`config.mk`:
```
export PLATFORM = ihp-sg13g2
export DESIGN_NAME = serial_add_ctrl
export DESIGN_NICKNAME = d
export VERILOG_FILES = /design/src/rtl/serial_add_ctrl.sv
export SDC_FILE = /design/constraint.sdc
export NUM_CORES = 1
export LEC_CHECK = 0
export ABC_AREA = 1
export BUFFER_PORTS_ARGS = -buffer_cell sg13g2_buf_2
export CAP_MARGIN = 10
export CORE_UTILIZATION = 50
export DETAILED_ROUTE_END_ITERATION = 8
export HOLD_SLACK_MARGIN = 0.12
export PLACE_DENSITY = 0.76
export SETUP_SLACK_MARGIN = 0.3
export SKIP_LAST_GASP = 1
export SYNTH_ARGS = -nofsm -noshare
export SYNTH_HDL_FRONTEND = slang
export SYNTH_SLANG_ARGS = --single-unit
```
`constraint.sdc`:
```
create_clock -name clk -period 0.8 [get_ports clk]
set_clock_uncertainty 0.1 [all_clocks]
set_input_delay 0.04 -clock clk [delete_from_list [all_inputs] [get_ports clk]]
set_output_delay 0.04 -clock clk [all_outputs]
set_load 0.1 [all_outputs]
```
`src/rtl/serial_add_ctrl.sv`:
```
// Bit-serial adder controller: one full_adder cell reused across WIDTH clock
// cycles, LSB first, with the carry held in a register between bits.

module full_adder (
  input  logic x1,
  input  logic x2,
  input  logic cin,
  output logic y,
  output logic cout
);
  assign y    = x1 ^ x2 ^ cin;
  assign cout = (x1 & x2) | (x1 & cin) | (x2 & cin);
endmodule

// state | meaning
// IDLE  | waiting for start
// RUN   | one operand bit pair added per clock, LSB first
// DONE  | result published, done high; start here reloads without a bubble
module serial_add_ctrl #(
  parameter int WIDTH = 8,
  parameter int CNT_W = $clog2(WIDTH + 1)
) (
  input  logic             clk,
  input  logic             rst,
  input  logic             start,
  input  logic [WIDTH-1:0] a,
  input  logic [WIDTH-1:0] b,
  input  logic             cin,
  output logic             busy,
  output logic             done,
  output logic [WIDTH-1:0] sum,
  output logic             cout
);

  typedef enum logic [1:0] {
    IDLE = 2'd0,
    RUN  = 2'd1,
    DONE = 2'd2
  } state_t;

  state_t           state;
  logic [WIDTH-1:0] opa_sh;
  logic [WIDTH-1:0] opb_sh;
  logic [WIDTH-2:0] res_sh;
  logic             carry_r;
  logic [CNT_W-1:0] cnt;

  logic             fa_y;
  logic             fa_cout;
  logic [WIDTH-1:0] res_next;
  logic             last_bit;

  full_adder fa (
    .x1   (opa_sh[0]),
    .x2   (opb_sh[0]),
    .cin  (carry_r),
    .y    (fa_y),
    .cout (fa_cout)
  );

  // res_sh keeps only the upper WIDTH-1 bits of the partial result; the
  // bit from the current cycle completes it when the last bit is added.
  assign res_next = {fa_y, res_sh};
  assign last_bit = (cnt == CNT_W'(WIDTH - 1));

  always_ff @(posedge clk) begin
    if (rst) begin
      state   <= IDLE;
      opa_sh  <= '0;
      opb_sh  <= '0;
      res_sh  <= '0;
      carry_r <= 1'b0;
      cnt     <= '0;
      sum     <= '0;
      cout    <= 1'b0;
    end else begin
      case (state)
        IDLE, DONE: begin
          if (start) begin
            opa_sh  <= a;
            opb_sh  <= b;
            carry_r <= cin;
            cnt     <= '0;
            state   <= RUN;
          end else begin
            state   <= IDLE;
          end
        end
        RUN: begin
          res_sh  <= res_next[WIDTH-1:1];
          carry_r <= fa_cout;
          opa_sh  <= {1'b0, opa_sh[WIDTH-1:1]};
          opb_sh  <= {1'b0, opb_sh[WIDTH-1:1]};
          cnt     <= cnt + CNT_W'(1);
          if (last_bit) begin
            sum   <= res_next;
            cout  <= fa_cout;
            state <= DONE;
          end
        end
        default: state <= IDLE;
      endcase
    end
  end

  assign busy = (state == RUN);
  assign done = (state == DONE);

endmodule

```
==> impl_metrics.env, run 1 <==
export IMPL_status="finished, violations left"
export IMPL_failed_checks="negative hold slack, negative setup slack"
export IMPL_fp_row_count=21
export IMPL_first_global_vias=1739
export IMPL_cp_slowest_cell="dfrbpq_2"
export IMPL_nWellTaps=0
export IMPL_post_dp_cell_area_sq_mm=0.00418
export IMPL_clk_latency_ns=0.23
export IMPL_netlist_instances=210
export IMPL_clock_path_buffers=2
export IMPL_min_path_type="primary input to flip-flop"
export IMPL_slowest_delay_ns=0.21
export IMPL_crit_path_end_kind="flip-flop"
export IMPL_grt_first_pass_wirelength_um=10400
export IMPL_cts_sinks=39
export IMPL_switching_share_pct=18.9
export IMPL_initial_utilization_pct=52.0
export IMPL_cts_max_level=3
export IMPL_path_cells="inv_2 -> nor2_2 -> buf_2 -> buf_2 -> buf_8 -> o21ai_1 -> nor2_1"
export IMPL_reg2reg_slack_ns=-0.20
export IMPL_io_buffers=30
export IMPL_synth_cell_types=19
export IMPL_dp_hpwl_um=4450
export IMPL_drt_iter0_markers=111
export IMPL_relSlewSlack_pct=93.3
export IMPL_start_kind="flip-flop"
export IMPL_drv_fanout=0
export IMPL_fin_ws_ns=-0.200
export IMPL_vias=1740
export IMPL_gp_congestion=0.455
export IMPL_place_inst=307
export IMPL_nNetsFinal=357
export IMPL_grt_antenna_before_repair=0
export IMPL_clock_power_share_pct=21.8
export IMPL_min_period_ns=1.00
export IMPL_finalInstanceArea_sq_mm=0.00529
export IMPL_min_path_cells=3
export IMPL_stdcell_count=342
export IMPL_post_synth_cell_area_avg_sq_um=15.9
export IMPL_seq_area_frac_synth_pct=57.1
export IMPL_critPathBufInv=4
export IMPL_criticalPathCategory="flip-flop to flip-flop"
export IMPL_fin_crit_sh_pct=125
export IMPL_syn_to_final_growth_pct=58.0
export IMPL_drive_above_1_share_pct=40.6
export IMPL_cap_violations=0
export IMPL_rr_worst_depth=7
export IMPL_yosys_warnings=1
export IMPL_design_die_area_sq_mm=0.0136
export IMPL_drv_slew=0
export IMPL_synth_area_sq_mm=0.00335
export IMPL_grt_start_max_net_pins=9
export IMPL_grtUsageTotal_pct=6.89
export IMPL_clock_root_buffer="buf_4"
export IMPL_p_switching_mw=0.838
export IMPL_cts_tree="done"
export IMPL_seqPwrFrac_pct=64.1
export IMPL_r2r_start="state[0]$_SDFFE_PP0P_"
export IMPL_max_clock_freq_mhz=1000
export IMPL_setup_violations=41
export IMPL_critical_path_top_delay_family="buffers and inverters"
export IMPL_finalWirelength_um=7170
export IMPL_p_int_mw=3.60
export IMPL_cts_reportedPaths_clkPinSlew_ns=0.05
export IMPL_wl_metal2_um=4480
export IMPL_synth_seq_cells=39
export IMPL_design_core_area_sq_mm=0.00644
export IMPL_arrival_ns=1.00
export IMPL_hold_viol=17
export IMPL_vias_per_cell=5.09
export IMPL_routedWlPerCell_um=21.0
export IMPL_cts_made_buffers=9
export IMPL_ant_nets=0
export IMPL_wl_metal3_um=2620
export IMPL_die_w_um=117
export IMPL_crit_top_cell="buf_2"
export IMPL_min_delay_start="a[5]"
export IMPL_cp_required_ns=0.80
export IMPL_r2r_end="res_sh[6]$_SDFFE_PP0P_"
export IMPL_leakagePower_nw=129
export IMPL_finalPower_mw=4.44
export IMPL_ir_worst_vdd_mv=6.55
export IMPL_overflow=0
export IMPL_whs_endpoint="opa_sh[5]$_SDFFE_PP0P_"
export IMPL_io_pins=31
export IMPL_critPathMaxFanout=4
export IMPL_n_antenna_cell=0
export IMPL_route_metal4_wl_um=71
export IMPL_power_frac_comb_pct=14.1
export IMPL_post_route_drc_count=0
export IMPL_die_y_um=117
export IMPL_worst_pin_slew_ns=0.169
export IMPL_rsz0062_at_grt="true"
export IMPL_holdWs_ns=-0.0762
export IMPL_powerDensity_mw_per_mm2=839
export IMPL_post_route_util_pct=82.1
export IMPL_drtPass1Iterations=4
==> sequential cells by signal, indices dropped and copies added, names as in the netlist <==
signal	flops
opa_sh	8
sum	8
state	2
opb_sh	8
res_sh	7
cnt	4
carry_r	1
cout	1
==> cells in the mapped netlist <==
master | count | area (sq um)
nand2_1 | 29 | 210
nor3_1 | 31 | 281
buf_4 | 4 | 58.1
nor2_1 | 29 | 210
a22oi_1 | 2 | 21.7
inv_2 | 1 | 7.26
inv_1 | 15 | 81.6
nand2_2 | 1 | 10.9
buf_1 | 2 | 14.5
inv_4 | 1 | 10.9
a21oi_1 | 11 | 99.8
buf_2 | 4 | 36.3
dfrbpq_1 | 39 | 1910
nor2_2 | 5 | 54.4
buf_8 | 1 | 23.6
tiehi | 1 | 7.26
nand3_1 | 9 | 81.6
nand2b_1 | 2 | 18.1
o21ai_1 | 23 | 209
==> how the worst max path moves through the flow <==
| stage | start | endpoint | slack, ns | depth (start not counted) |
|---|---|---|---|---|
| after global routing | state[0]$_SDFFE_PP0P_ | sum[0]$_SDFFE_PP0P_ | -0.24 | 7 |
| after global placement | state[0]$_SDFFE_PP0P_ | opa_sh[4]$_SDFFE_PP0P_ | -0.12 | 6 |
| after CTS | state[0]$_SDFFE_PP0P_ | busy | -0.20 | 6 |
| after detailed placement | state[0]$_SDFFE_PP0P_ | opa_sh[2]$_SDFFE_PP0P_ | -0.16 | 6 |
| after floorplan | state[0]$_SDFFE_PP0P_ | opa_sh[0]$_SDFFE_PP0P_ | -0.05 | 7 |
| final | state[0]$_SDFFE_PP0P_ | res_sh[6]$_SDFFE_PP0P_ | -0.20 | 7 |
==> worst min-delay path, cell delays in order <==
cell    delay [ns]
buf_2         0.06
nor3_2        0.04
nor3_2        0.05
==> power by group through the flow <==
stage / Combinational, mW / Sequential, mW / Clock (mW)
2_1_floorplan: 0.269 / 2.86 / 0
3_3_place_gp: 0.389 / 2.86 / 0
3_5_place_dp: 0.400 / 2.87 / 0
4_1_cts: 0.503 / 2.84 / 0.978
5_1_grt: 0.672 / 2.85 / 1.06
6_report: 0.626 / 2.84 / 0.966
==> cell families (layout without fill, tap and decap cells) <==
logic type,count (synthesis),after routing,synth area share [%]
AND/OR/NAND/NOR,106,106,25.9
AO/OA/AOI/OAI,36,36,9.86
buffers and inverters,28,122,6.94
flip-flops,39,39,57.1
other,1,39,0.217
==> metal layers <==
layer   GRT usage (%)  part of all wire [%]  vias up
Metal4              0                  0.99        0
Metal2           19.4                    63      776
Metal3           9.48                    36       20
Metal1              -                     -      944
Metal5              0                     0        -
==> metrics by stage <==
stage                     setup WS (ns)  setup TNS, ns
final                            -0.200          -6.76
after floorplan                 -0.0547          -1.30
after CTS                        -0.200          -5.69
after global placement           -0.118          -3.59
after detailed placement         -0.156          -4.36
after global routing             -0.241          -8.11
==> area by class of cell <==
cell class                 instances  area [sq um]
inverter                          17           103
fill                             220          1150
multi-input combinational        142          1460
clock inverter                     1          5.44
clock buffer                      15           174
sequential                        39          1930
tie                               39           283
timing repair buffer              89          1340
==> cells in the final DEF, fill, tap and decap left out, types with 3 or more instances in the layout <==
cell type and n:
a21oi_1 10, buf_1 35, buf_16 9, buf_2 31, buf_4 13, buf_8 16, dfrbpq_1 28, dfrbpq_2 11
inv_1 14, inv_2 3, nand2_1 15, nand2_2 15, nand3_1 9, nor2_1 17, nor2_2 17, nor3_1 9
nor3_2 22, o21ai_1 23, tiehi 39
==> timing repair <==
action,CTS,global route
gates resized for setup,57,46
setup buffers,8,11
endpoints found under the hold margin,24,22
pin swaps,12,17
setup endpoints to repair,50,50
Note: power is estimated with default switching activity, not from simulation.
==> run 2, diff against run 1 <==
--- a/config.mk
+++ b/config.mk
@@ -8,10 +8,10 @@
 export ABC_AREA = 1
 export BUFFER_PORTS_ARGS = -buffer_cell sg13g2_buf_2
 export CAP_MARGIN = 10
-export CORE_UTILIZATION = 50
+export CORE_UTILIZATION = 30
 export DETAILED_ROUTE_END_ITERATION = 8
 export HOLD_SLACK_MARGIN = 0.12
-export PLACE_DENSITY = 0.76
+export PLACE_DENSITY = 0.5
 export SETUP_SLACK_MARGIN = 0.3
 export SKIP_LAST_GASP = 1
 export SYNTH_ARGS = -nofsm -noshare
==> run 2 against run 1 <==
Compared with the run above: the flow still finishes with violations (negative hold slack, negative setup slack); worst setup slack better by 0.016 ns; via count is 4.8% lower; wire length shrank 11%; cell area fell by 2.7%; non-clock buffer count stayed put; sequential power is essentially flat; clock-buffer cell count down 1; combinational power shrank 14%; core utilization down 34 points; maximum frequency grew 1.7%; largest cell class unchanged; largest power group unchanged.
==> impl_metrics.env, run 2 (synthesis results as in run 1) <==
export IMPL_cts_max_level=3
export IMPL_max_clock_freq_mhz=1020
export IMPL_critical_path_top_delay_family="buffers and inverters"
export IMPL_crit_top_cell="buf_8"
export IMPL_io_buffers=30
export IMPL_layout_common_cells="tiehi (39), buf_1 (35), buf_2 (29)"
export IMPL_dp_hpwl_um=4650
export IMPL_cap_violations=0
export IMPL_finalInstanceArea_sq_mm=0.00515
export IMPL_worst_pin_slew_ns=0.132
export IMPL_setup_violations=41
export IMPL_drv_slew=0
export IMPL_crit_path_end_kind="output port"
export IMPL_design_die_area_sq_mm=0.0198
export IMPL_start_kind="flip-flop"
export IMPL_initial_utilization_pct=31.2
export IMPL_status="finished, violations left"
export IMPL_post_route_util_pct=48.0
export IMPL_rsz0062_at_grt="true"
export IMPL_cts_reportedPaths_clkPinSlew_ns=0.05
export IMPL_io_pins=31
export IMPL_cts_tree="done"
export IMPL_clock_path_buffers=2
export IMPL_ant_nets=0
export IMPL_post_dp_cell_area_sq_mm=0.00428
export IMPL_drtPass1Iterations=4
export IMPL_hold_viol=18
export IMPL_drv_fanout=0
export IMPL_nNetsFinal=357
export IMPL_holdWs_ns=-0.0848
export IMPL_routedWlPerCell_um=18.6
export IMPL_ir_worst_vdd_mv=12.1
export IMPL_relSlewSlack_pct=94.7
export IMPL_nWellTaps=0
export IMPL_min_path_type="primary input to flip-flop"
export IMPL_drt_iter0_markers=81
export IMPL_largest_registers="opa_sh (8), opb_sh (8), sum (8)"
export IMPL_tns_ns=-5.77
export IMPL_path_cells="inv_2 -> nor2_2 -> buf_8 -> buf_8 -> buf_16"
export IMPL_grt_start_max_net_pins=9
export IMPL_fin_ws_ns=-0.184
export IMPL_n_antenna_cell=0
export IMPL_fillers=646
export IMPL_criticalPathCategory="flip-flop to output port"
export IMPL_critPathBufInv=4
export IMPL_drive_above_1_share_pct=33.7
export IMPL_cts_sinks=39
export IMPL_die_y_um=141
export IMPL_r2r_start="state[0]$_SDFFE_PP0P_"
export IMPL_critPathMaxFanout=4
export IMPL_grt_first_pass_wirelength_um=10100
export IMPL_leakagePower_nw=387
export IMPL_syn_to_final_growth_pct=53.8
export IMPL_fin_crit_sh_pct=123
export IMPL_crit_path_start="state[0]$_SDFFE_PP0P_"
export IMPL_slowest_delay_ns=0.21
export IMPL_min_period_ns=0.984
export IMPL_grt_antenna_before_repair=0
export IMPL_cp_slowest_cell="dfrbpq_2"
export IMPL_first_global_vias=1770
export IMPL_finalWirelength_um=6360
export IMPL_die_w_um=141
export IMPL_gp_congestion=0.453
export IMPL_clock_root_buffer="buf_4"
export IMPL_powerDensity_mw_per_mm2=844
export IMPL_vias=1656
export IMPL_design_core_area_sq_mm=0.0107
export IMPL_overflow=0
export IMPL_post_route_drc_count=0
export IMPL_clk_latency_ns=0.23
export IMPL_arrival_ns=0.84
export IMPL_cp_required_ns=0.66
export IMPL_vias_per_cell=4.86
export IMPL_place_ws_ns=-0.171
export IMPL_fp_row_count=27
export IMPL_cts_made_buffers=9
export IMPL_final_common_cell="tiehi"
export IMPL_failed_checks="negative hold slack, negative setup slack"
export IMPL_grtUsageTotal_pct=4.67
export IMPL_min_delay_start="b[7]"
==> run 2: cell type report <==
| cell class | count | area, sq um | area share [%] |
|---|---|---|---|
| Multi-Input combinational cell | 142 | 1340 | 26.0 |
| Clock inverter | 1 | 5.44 | 0.106 |
| Clock buffer | 14 | 167 | 3.24 |
| Timing Repair Buffer | 89 | 1320 | 25.6 |
| Inverter | 17 | 107 | 2.08 |
| Sequential cell | 39 | 1930 | 37.5 |
| Tie cell | 39 | 283 | 5.50 |
==> run 2: final timing paths <==
path | to | slack, ns | depth (start not counted)
max | busy | -0.18 | 5
min reg2reg | sum[1]$_SDFFE_PP0P_ | 0.20 | 2
min | opb_sh[7]$_SDFFE_PP0P_ | -0.08 | 3
max reg2reg | sum[6]$_SDFFE_PP0P_ | -0.18 | 7
==> run 2: through the flow <==
stage	instances	hold slack (ns)	power, mW
2_1_floorplan	248	-0.00732	3.12
3_3_place_gp	312	0.140	3.29
3_5_place_dp	312	0.144	3.29
4_1_cts	335	-0.0997	4.32
5_1_grt	341	-0.0927	4.52
6_report	341	-0.0848	4.34
==> run 2: power by group <==
part | total [mW] | switching (mW) | internal, mW
Combinational | 0.539 | 0.268 | 0.270
Clock | 0.969 | 0.482 | 0.487
Sequential | 2.84 | 0.0499 | 2.79
Total | 4.34 | 0.800 | 3.54
==> run 2: timing repair <==
item / in CTS / in global routing
hold endpoints to repair: 30 / 24
pin swaps: 11 / 10
gates resized for setup: 43 / 27
endpoints found under the setup margin: 50 / 50
setup buffers: 8 / 6
==> run 2: metal layers <==
layer	vias up	GRT usage, %	wire, um
Metal1	947	-	-
Metal2	697	11.7	3620
Metal3	12	7.45	2660
Metal4	0	0.0236	77
Metal5	-	0	0
==> run 2: tightest hold or removal path: cells and delay by family <==
kind                   cells  cell delay, ns
buffers and inverters      1            0.06
AND/OR/NAND/NOR            1            0.04
AO/OA/AOI/OAI              1            0.07
